$ cat config.mk
export PLATFORM = ihp-sg13g2
export DESIGN_NAME = panda_pc
export DESIGN_NICKNAME = d
export VERILOG_FILES = /design/src/rtl/panda_pc.sv
export SDC_FILE = /design/constraint.sdc
export NUM_CORES = 1
export LEC_CHECK = 0
export BUFFER_PORTS_ARGS = -buffer_cell sg13g2_buf_4
export CORE_UTILIZATION = 46
export CTS_CLUSTER_DIAMETER = 100
export DETAILED_ROUTE_END_ITERATION = 12
export GPL_ROUTABILITY_DRIVEN = 0
export PLACE_DENSITY = 0.78
export SYNTH_ARGS = -nofsm -noshare
export SYNTH_HDL_FRONTEND = slang
export SYNTH_SLANG_ARGS = --single-unit
$ cat constraint.sdc
create_clock -name clk_i -period 1.4 [get_ports clk_i]
set_input_delay 0.21 -clock clk_i [delete_from_list [all_inputs] [get_ports clk_i]]
set_output_delay 0.21 -clock clk_i [all_outputs]
set_load 0.005 [all_outputs]
$ cat src/rtl/panda_pc.sv
// panda_pc: fetch-stage program counter with jump/branch redirect.
// Optional stall input enabled by defining PANDA_PC_STALL_EN.
module panda_pc #(
    parameter int unsigned     Width    = 32,
    parameter logic [Width-1:0] BootAddr = '0
) (
    input  logic             clk_i,
    input  logic             rst_i,
`ifdef PANDA_PC_STALL_EN
    input  logic             stall_i,
`endif
    input  logic             branch_i,
    input  logic             jump_i,
    input  logic [Width-1:0] branch_target_i,
    input  logic [Width-1:0] jump_target_i,
    output logic [Width-1:0] pc_o,
    output logic [Width-1:0] pc_inc_o
);

    localparam logic [Width-1:0] Step = Width'(4);

    logic [Width-1:0] pc_q;
    logic [Width-1:0] pc_next;
    logic             hold;

`ifdef PANDA_PC_STALL_EN
    assign hold = stall_i;
`else
    assign hold = 1'b0;
`endif

    // Sequential address wraps modulo 2^Width; carry-out is dropped.
    assign pc_inc_o = pc_q + Step;
    assign pc_o     = pc_q;

    // Next-PC select: jump beats branch, both beat stall and increment.
    always_comb begin
        pc_next = pc_inc_o;
        if (jump_i) begin
            pc_next = jump_target_i;
        end else if (branch_i) begin
            pc_next = branch_target_i;
        end else if (hold) begin
            pc_next = pc_q;
        end
    end

    // PC register; reset loads the boot address without waiting for a clock.
    always_ff @(posedge clk_i or posedge rst_i) begin
        if (rst_i) begin
            pc_q <= BootAddr;
        end else begin
            pc_q <= pc_next;
        end
    end

endmodule

==> results.json, run 1 <==
{
  "final_nets": 527,
  "min_from": "jump_target_i[6]",
  "utilization": 0.8146,
  "p_leak_nw": 148.8,
  "peakVddDrop_mv": 5.520,
  "p_total_mw": 2.459,
  "overflow": 0,
  "track_usage": 0.1007,
  "drv_cap": 0,
  "path_clk_slew_ns": 0.04,
  "startpoint_type": "flip-flop",
  "synthFlopType": "dfrbpq_1",
  "die-area_mm2": 0.01546,
  "drt_wl_total_um": 11630,
  "synth.avg_cell_area_um2": 14.75,
  "largest_reg_flops": 32,
  "crit_type": "reg2out",
  "via_count": 2429,
  "stdcell_count": 457,
  "final_hold_viol_count": 0,
  "grt_pass1_wl_um": 17210,
  "drt_iter0_markers": 118,
  "cts_tree": "built",
  "synth_most_common_cell": "o21ai_1",
  "layout-area-overhead-vs-synth_pct": 71.25,
  "min_path_type": "in2reg",
  "worst_slack_ns": -0.2206,
  "synth_top_cell_area_share": 0.4269,
  "hold_ws_ns": 0.1531,
  "worst_pin_slew_ns": 0.2697,
  "clock_sinks": 32,
  "synth_cells": 249,
  "worstSkewPairLatency_ns": 0.22,
  "max_freq_ghz": 0.6171,
  "cp-end-kind": "output port",
  "rows": 23,
  "rsz0062_at_grt": "yes",
  "io_buffers": 131,
  "violations": "setup timing",
  "fin_crit_ns": 1.621,
  "initial_core_util": 0.4757,
  "status": "finished with violations",
  "yosys-top-cells-area": "dfrbpq_1 (43%), o21ai_1 (9.1%), xor2_1 (7.5%), nand2b_1 (4.4%), nand2_1 (4.3%)",
  "core_area_mm2": 0.007720,
  "cp.arrival_ns": 1.41,
  "ys_seq_elements": 32,
  "rr_worst_depth": 13,
  "cp.required_ns": 1.19,
  "place_inst": 403,
  "fanout_violations": 0,
  "power_density_mw_per_mm2": 390.9,
  "setup_viol": 23,
  "n_antenna_cell": 0,
  "clockRootBuffer": "buf_4",
  "worst-path-max-fanout": 4,
  "antenna_found_initial": 0,
  "die_height_um": 124.4,
  "ctsLongestPathBuffers": 2,
  "r2r-start": "pc_o[3]",
  "antenna_left": 0,
  "drt_pass1_iterations": 4,
  "timing.rr.end": "pc_o[13]",
  "die_w_um": 124.4,
  "whs_path_depth": 3,
  "rrSetupSlack_ns": -0.13,
  "n_tap_cell": 0,
  "pre_cts_slack_ns": -0.02023,
  "yosysSeqAreaShare": 0.4269,
  "holdPathEnd": "pc_o[6]",
  "finalMaxSlewViolations": 0,
  "ys_top_cells_by_count": "o21ai_1 (37), dfrbpq_1 (32), inv_1 (22), nand2_1 (22), xor2_1 (19)",
  "finalCritPeriodShare": 1.158,
  "yosysUniqueCellTypes": 23,
  "yosysTopAreaCell": "dfrbpq_1",
  "netlist_area_mm2": 0.003672,
  "numCtsBuffers": 9,
  "grt_pass1_vias": 2422,
  "wire_per_inst_um": 25.46,
  "finClkSkew_ns": 0.006600,
  "drcViolationCount": 0,
  "synthesis.nets": 317,
  "dpl.hpwl_um": 9330,
  "postCtsHoldBufs": 0,
  "cts-htree-levels": 3,
  "grt_max_degree": 9,
  "via_per_inst": 5.315,
  "relSlewSlack": 0.8925,
  "drive_above_1_share": 0.3676,
  "ys_warn_count": 1,
  "io_pins": 132
}
## cells in the final DEF (no fill, tap or decap), types with 3 or more instances in the layout
cell type	instances
a21oi_1	7
a22oi_1	13
and2_1	7
buf_1	73
buf_2	7
buf_4	141
dfrbpq_1	23
dfrbpq_2	9
inv_1	22
mux2_1	5
nand2_1	18
nand2_2	4
nand2b_1	18
nand3_1	14
nand4_1	9
nor2_1	7
nor4_2	3
o21ai_1	37
xnor2_1	10
xor2_1	19
## per-stage QoR
step | TNS (ns) | instance area, um^2
2_1_floorplan | 0 | 3672
3_3_place_gp | 0 | 5743
3_5_place_dp | -0.03896 | 5743
4_1_cts | -2.165 | 6153
5_1_grt | -5.385 | 6289
6_report | -2.605 | 6289
## worst max-delay path by stage
stage / startpoint / endpoint / slack, ns / depth (start not counted)
2_1_floorplan: pc_o[3] / pc_inc_o[26] / 0.10 / 6
5_1_grt: pc_o[3] / pc_inc_o[31] / -0.32 / 8
3_3_place_gp: pc_o[26] / pc_inc_o[31] / 0.02 / 7
4_1_cts: pc_o[3] / pc_inc_o[16] / -0.16 / 7
6_report: pc_o[23] / pc_inc_o[31] / -0.22 / 7
3_5_place_dp: pc_o[3] / pc_inc_o[31] / -0.02 / 8
## timing repair
action / 4_1_cts / 5_1_grt
setup endpoints to repair: 23 / 29
pin swaps: 17 / 13
resized for setup: 18 / 5
setup buffers: 30 / 17
## where the power goes
group / internal [mW] / switching (mW) / total, mW
registers: 1.32 / 0.0518 / 1.37
logic: 0.382 / 0.255 / 0.637
clock network: 0.235 / 0.215 / 0.449
## critical path: stages, from the launching register on
cell      delay (ns)
dfrbpq_2        0.20
nand4_1         0.16
nor4_1          0.19
buf_2           0.15
nand4_1         0.19
xor2_1          0.16
inv_1           0.06
buf_4           0.09
## final cells by class
cell class | instances | area (um^2)
Timing Repair Buffer | 213 | 2533
Fill cell | 323 | 1432
Sequential cell | 32 | 1584
Clock buffer | 9 | 130.6
Inverter | 22 | 119.8
Multi-Input combinational cell | 181 | 1921
## per-layer routing
| metal | GRT usage | vias up | wire [um] |
|---|---|---|---|
| Metal1 | - | 1292 | - |
| Metal2 | 0.2787 | 1075 | 6712 |
| Metal3 | 0.1402 | 62 | 4564 |
| Metal4 | 0.002439 | 0 | 357 |
| Metal5 | 0 | - | 0 |
## logic make-up after synthesis
group / count (synthesis) / synth area share
muxes: 5 / 0.02471
buffers and inverters: 36 / 0.06226
xor gates and xnor gates: 29 / 0.1146
AOI/OAI and AO/OA: 57 / 0.1471
and+or+nand+nor: 90 / 0.2243
DFF: 32 / 0.4269
Note: power is estimated with default switching activity, not from simulation.
==> inputs of run 2 (changes only) <==
--- a/config.mk
+++ b/config.mk
@@ -5,7 +5,7 @@
 export SDC_FILE = /design/constraint.sdc
 export NUM_CORES = 1
 export LEC_CHECK = 0
-export BUFFER_PORTS_ARGS = -buffer_cell sg13g2_buf_4
+export BUFFER_PORTS_ARGS = -buffer_cell sg13g2_buf_2
 export CORE_UTILIZATION = 46
 export CTS_CLUSTER_DIAMETER = 100
 export DETAILED_ROUTE_END_ITERATION = 12
==> results.json, run 2 (synthesis results as in run 1) <==
{
  "io_buffers": 131,
  "violations": "setup timing",
  "startpoint_type": "flip-flop",
  "n_antenna_cell": 0,
  "layout-area-overhead-vs-synth_pct": 52.67,
  "cp.required_ns": 1.19,
  "ctsLongestPathBuffers": 2,
  "utilization": 0.7262,
  "drv_cap": 0,
  "drt_pass1_iterations": 4,
  "wire_per_inst_um": 26.26,
  "setup_viol": 21,
  "cts_tree": "built",
  "grt_pass1_wl_um": 16680,
  "final_area_mm2": 0.005607,
  "p_sw_uw": 522.5,
  "largest_reg_flops": 32,
  "finClkSkew_ns": 0.006413,
  "drt_wl_total_um": 11950,
  "relSlewSlack": 0.8580,
  "overflow": 0,
  "numCtsBuffers": 9,
  "p_int_mw": 1.820,
  "cts-htree-levels": 3,
  "grt_pass1_vias": 2408,
  "swShare": 0.2231,
  "rows": 23,
  "dpl.hpwl_um": 8785,
  "hold_ws_ns": 0.1577,
  "via_count": 2608,
  "wl_metal2_um": 6826,
  "layout_common_cells": "buf_2 (142), buf_1 (65), o21ai_1 (37)",
  "layout_commonest_cell": "buf_2",
  "peakVddDrop_mv": 3.090,
  "clockRootBuffer": "buf_4",
  "antenna_left": 0,
  "initial_core_util": 0.4757,
  "drive_above_1_share": 0.3846,
  "place_area_mm2": 0.004948,
  "finalMaxSlewViolations": 0,
  "power.share.combinational": 0.220,
  "routed-wl-metal4_um": 647,
  "crit_type": "reg2out",
  "path_clk_slew_ns": 0.04,
  "fillers": 372,
  "die_height_um": 124.4,
  "drt_iter0_markers": 186,
  "io_pins": 132,
  "p_total_mw": 2.342,
  "status": "finished with violations",
  "die_w_um": 124.4,
  "fanout_violations": 0,
  "power_density_mw_per_mm2": 417.8,
  "rsz0062_at_grt": "yes",
  "die-area_mm2": 0.01546,
  "fin_crit_ns": 1.663,
  "drcViolationCount": 0,
  "wl_metal3_um": 4474,
  "antenna_found_initial": 0,
  "cp.arrival_ns": 1.45,
  "finalCritPeriodShare": 1.188,
  "n_tap_cell": 0,
  "worst-path-max-fanout": 8,
  "grt_max_degree": 9,
  "via_per_inst": 5.732,
  "pwr-share-clk": 0.194,
  "core_area_mm2": 0.007720,
  "seq_power_share": 0.587,
  "cp-end-kind": "output port",
  "p_leak_nw": 172.1,
  "final_hold_viol_count": 0,
  "worstSkewPairLatency_ns": 0.22,
  "worst_pin_slew_ns": 0.3561,
  "worst_slack_ns": -0.2633,
  "final_nets": 525,
  "min_path_type": "in2reg",
  "finalSetupTns_ns": -3.776,
  "track_usage": 0.09711,
  "max_freq_ghz": 0.6012,
  "clock_sinks": 32
}
==> run 2: cell types whose count changed in the layout (fill, tap and decap cells not counted), moves of 2 or more <==
| cell | delta |
|---|---|
| buf_1 | -8 |
| buf_2 | +135 |
| buf_8 | +2 |
| buf_4 | -131 |
==> run 2: power groups by stage <==
| stage | Clock (mW) | Sequential [mW] | Combinational [mW] |
|---|---|---|---|
| 6_report | 0.454 | 1.37 | 0.514 |
| 5_1_grt | 0.500 | 1.38 | 0.563 |
| 4_1_cts | 0.448 | 1.37 | 0.492 |
| 3_5_place_dp | 0 | 1.37 | 0.456 |
| 3_3_place_gp | 0 | 1.37 | 0.452 |
| 2_1_floorplan | 0 | 1.38 | 0.186 |
==> run 2: worst max-delay path, stage by stage, from the launching register on <==
cell and delay [ns]:
dfrbpq_1 0.20, nand4_1 0.14, buf_2 0.13, nor4_2 0.12
buf_4 0.17, buf_1 0.08, nand4_1 0.10, xor2_1 0.13
inv_1 0.07, buf_2 0.10
==> run 2: repair_timing <==
item                                    CTS  global route
hold buffers                              0             0
pin swaps                                18            24
endpoints found under the setup margin   21            33
endpoints found under the hold margin     0             0
resized for setup                        16            14
setup buffers                            39            34
==> run 2: worst paths after layout <==
check	from	endpoint	slack, ns	depth (start not counted)
hold reg to reg	pc_o[1]	pc_o[1]	0.37	2
max in group asynchronous	rst_i	pc_o[21]	0.76	3
hold / removal	jump_target_i[6]	pc_o[6]	0.16	3
setup reg to reg	pc_o[5]	pc_o[29]	0.01	9
setup / recovery	pc_o[5]	pc_inc_o[30]	-0.26	9
min in group asynchronous	rst_i	pc_o[1]	0.34	2
==> run 2: metal layers <==
| layer | global-route usage | up-vias | part of all wire |
|---|---|---|---|
| Metal1 | - | 1290 | - |
| Metal2 | 0.2716 | 1213 | 0.57 |
| Metal3 | 0.1347 | 105 | 0.37 |
| Metal4 | 0 | 0 | 0.054 |
| Metal5 | 0 | - | 0 |
==> run 2: final cells by class <==
type | count | area, um^2 | share of cell area
multi-input combinational | 181 | 1925 | 0.3434
sequential | 32 | 1586 | 0.2828
timing repair buffer | 211 | 1845 | 0.3291
clock buffer | 9 | 130.6 | 0.02330
inverter | 22 | 119.8 | 0.02136
==> run 2: through the flow <==
stage	setup slack, ns	std cells
global route	-0.3943	455
detailed placement	0.01931	392
floorplan	0.1028	249
CTS	-0.1614	439
global placement	0.05628	392
finish	-0.2633	455
==> inputs of run 3 (changes only) <==
--- a/config.mk
+++ b/config.mk
@@ -6,11 +6,11 @@
 export NUM_CORES = 1
 export LEC_CHECK = 0
 export BUFFER_PORTS_ARGS = -buffer_cell sg13g2_buf_2
-export CORE_UTILIZATION = 46
+export CORE_UTILIZATION = 42
 export CTS_CLUSTER_DIAMETER = 100
 export DETAILED_ROUTE_END_ITERATION = 12
 export GPL_ROUTABILITY_DRIVEN = 0
-export PLACE_DENSITY = 0.78
+export PLACE_DENSITY = 0.75
 export SYNTH_ARGS = -nofsm -noshare
 export SYNTH_HDL_FRONTEND = slang
 export SYNTH_SLANG_ARGS = --single-unit
==> constraint.sdc (replaced) <==
create_clock -name clk_i -period 1.49 [get_ports clk_i]
set_input_delay 0.2235 -clock clk_i [delete_from_list [all_inputs] [get_ports clk_i]]
set_output_delay 0.2235 -clock clk_i [all_outputs]
set_load 0.005 [all_outputs]
==> results.json, run 3 (synthesis results as in run 1) <==
{
  "status": "finished with violations",
  "violations": "setup timing",
  "crit_type": "reg2out",
  "rrSetupSlack_ns": 0.16,
  "worst_pin_slew_ns": 0.4443,
  "max_freq_ghz": 0.6339,
  "dpl.hpwl_um": 8985,
  "io_buffers": 131,
  "final_nets": 521,
  "startpoint_type": "flip-flop",
  "min_from": "jump_target_i[5]",
  "drt_pass1_iterations": 4,
  "layout-area-overhead-vs-synth_pct": 51.28,
  "cp-end-kind": "output port",
  "drv_cap": 0,
  "n_tap_cell": 0,
  "pre_cts_slack_ns": 0.03925,
  "fillers": 465,
  "n_antenna_cell": 0,
  "cts-htree-levels": 3,
  "fanout_violations": 0,
  "r2r-start": "pc_o[10]",
  "io_pins": 132,
  "finClkSkew_ns": 0.004883,
  "relSlewSlack": 0.8228,
  "antenna_found_initial": 0,
  "grt_pass1_wl_um": 16180,
  "cts_tree": "built",
  "grt_pass1_vias": 2397,
  "die_w_um": 128.5,
  "drt_wl_total_um": 11120,
  "die-area_mm2": 0.01651,
  "path_clk_slew_ns": 0.04,
  "layout_common_cells": "buf_2 (143), buf_1 (63), o21ai_1 (37)",
  "worst_slack_ns": -0.08765,
  "cp.arrival_ns": 1.35,
  "clock_sinks": 32,
  "rsz0062_at_grt": "yes",
  "numCtsBuffers": 9,
  "timing.rr.end": "pc_o[18]",
  "cp.required_ns": 1.27,
  "overflow": 0,
  "core_area_mm2": 0.008448,
  "via_count": 2447,
  "antenna_left": 0,
  "layout_commonest_cell": "buf_2",
  "p_leak_nw": 215.3,
  "peakVddDrop_mv": 3.199,
  "rows": 24,
  "setup_viol": 13,
  "finalMaxSlewViolations": 0,
  "holdPathEnd": "pc_o[5]",
  "worst-path-max-fanout": 5,
  "largest_reg_flops": 32,
  "power_density_mw_per_mm2": 391.5,
  "drt_iter0_markers": 130,
  "fin_crit_ns": 1.578,
  "clockRootBuffer": "buf_4",
  "via_per_inst": 5.426,
  "postCtsHoldBufs": 0,
  "initial_core_util": 0.4347,
  "worstSkewPairLatency_ns": 0.21,
  "p_total_mw": 2.175,
  "drive_above_1_share": 0.3969,
  "drcViolationCount": 0,
  "finalSetupTns_ns": -0.4471,
  "grt_max_degree": 9,
  "wire_per_inst_um": 24.65,
  "ctsLongestPathBuffers": 2,
  "rr_worst_depth": 8,
  "hold_ws_ns": 0.1754,
  "finalCritPeriodShare": 1.059,
  "track_usage": 0.08994,
  "min_path_type": "in2reg",
  "die_height_um": 128.5,
  "final_hold_viol_count": 0,
  "whs_path_depth": 3
}
[run 3: final cells by class]
type                       instances  area [um^2]  share of cell area
sequential                        32         1595              0.2871
inverter                          22        119.8             0.02155
clock buffer                       9        130.6             0.02351
timing repair buffer             207         1778              0.3201
multi-input combinational        181         1932              0.3478
[run 3: worst max path at each step]
stage | from | end | slack [ns] | cells past startpoint
6_report | pc_o[10] | pc_inc_o[26] | -0.09 | 7
5_1_grt | pc_o[10] | pc_inc_o[26] | -0.17 | 7
4_1_cts | pc_o[3] | pc_inc_o[26] | -0.05 | 8
3_5_place_dp | pc_o[5] | pc_inc_o[26] | 0.04 | 8
3_3_place_gp | pc_o[5] | pc_inc_o[21] | 0.06 | 7
2_1_floorplan | pc_o[3] | pc_inc_o[26] | 0.18 | 6
[run 3: repair_timing]
item / CTS / global route
resized for setup: 17 / 17
hold endpoints to repair: 0 / 0
pin swaps: 12 / 24
cloned: 0 / 0
endpoints found under the setup margin: 20 / 23
setup buffers: 20 / 30
[run 3: per-stage QoR]
stage | instances | util | area, um^2
finish | 451 | 0.6576 | 5556
CTS | 424 | 0.6269 | 5296
global route | 451 | 0.6576 | 5556
floorplan | 249 | - | 3672
detailed placement | 395 | 0.5896 | 4981
global placement | 395 | 0.5896 | 4981
[run 3: metal layers]
metal,GRT usage,vias up,routed length [um]
Metal2,0.2468,1101,6467
Metal1,-,1276,-
Metal4,0.003175,2,465
Metal3,0.1250,68,4182
Metal5,0,-,2
[run 3: critical path, cell delays in order, from the launching register on]
cell and delay (ns):
dfrbpq_2 0.21, nand4_1 0.20, buf_1 0.13, nor3_2 0.17, nand4_1 0.16, xor2_1 0.14, inv_1 0.06, buf_2 0.08
[run 3: power by group]
group          switching, mW  total, mW  internal (mW)
clock network          0.184      0.404          0.220
registers             0.0459       1.29           1.25
logic                  0.232      0.479          0.247
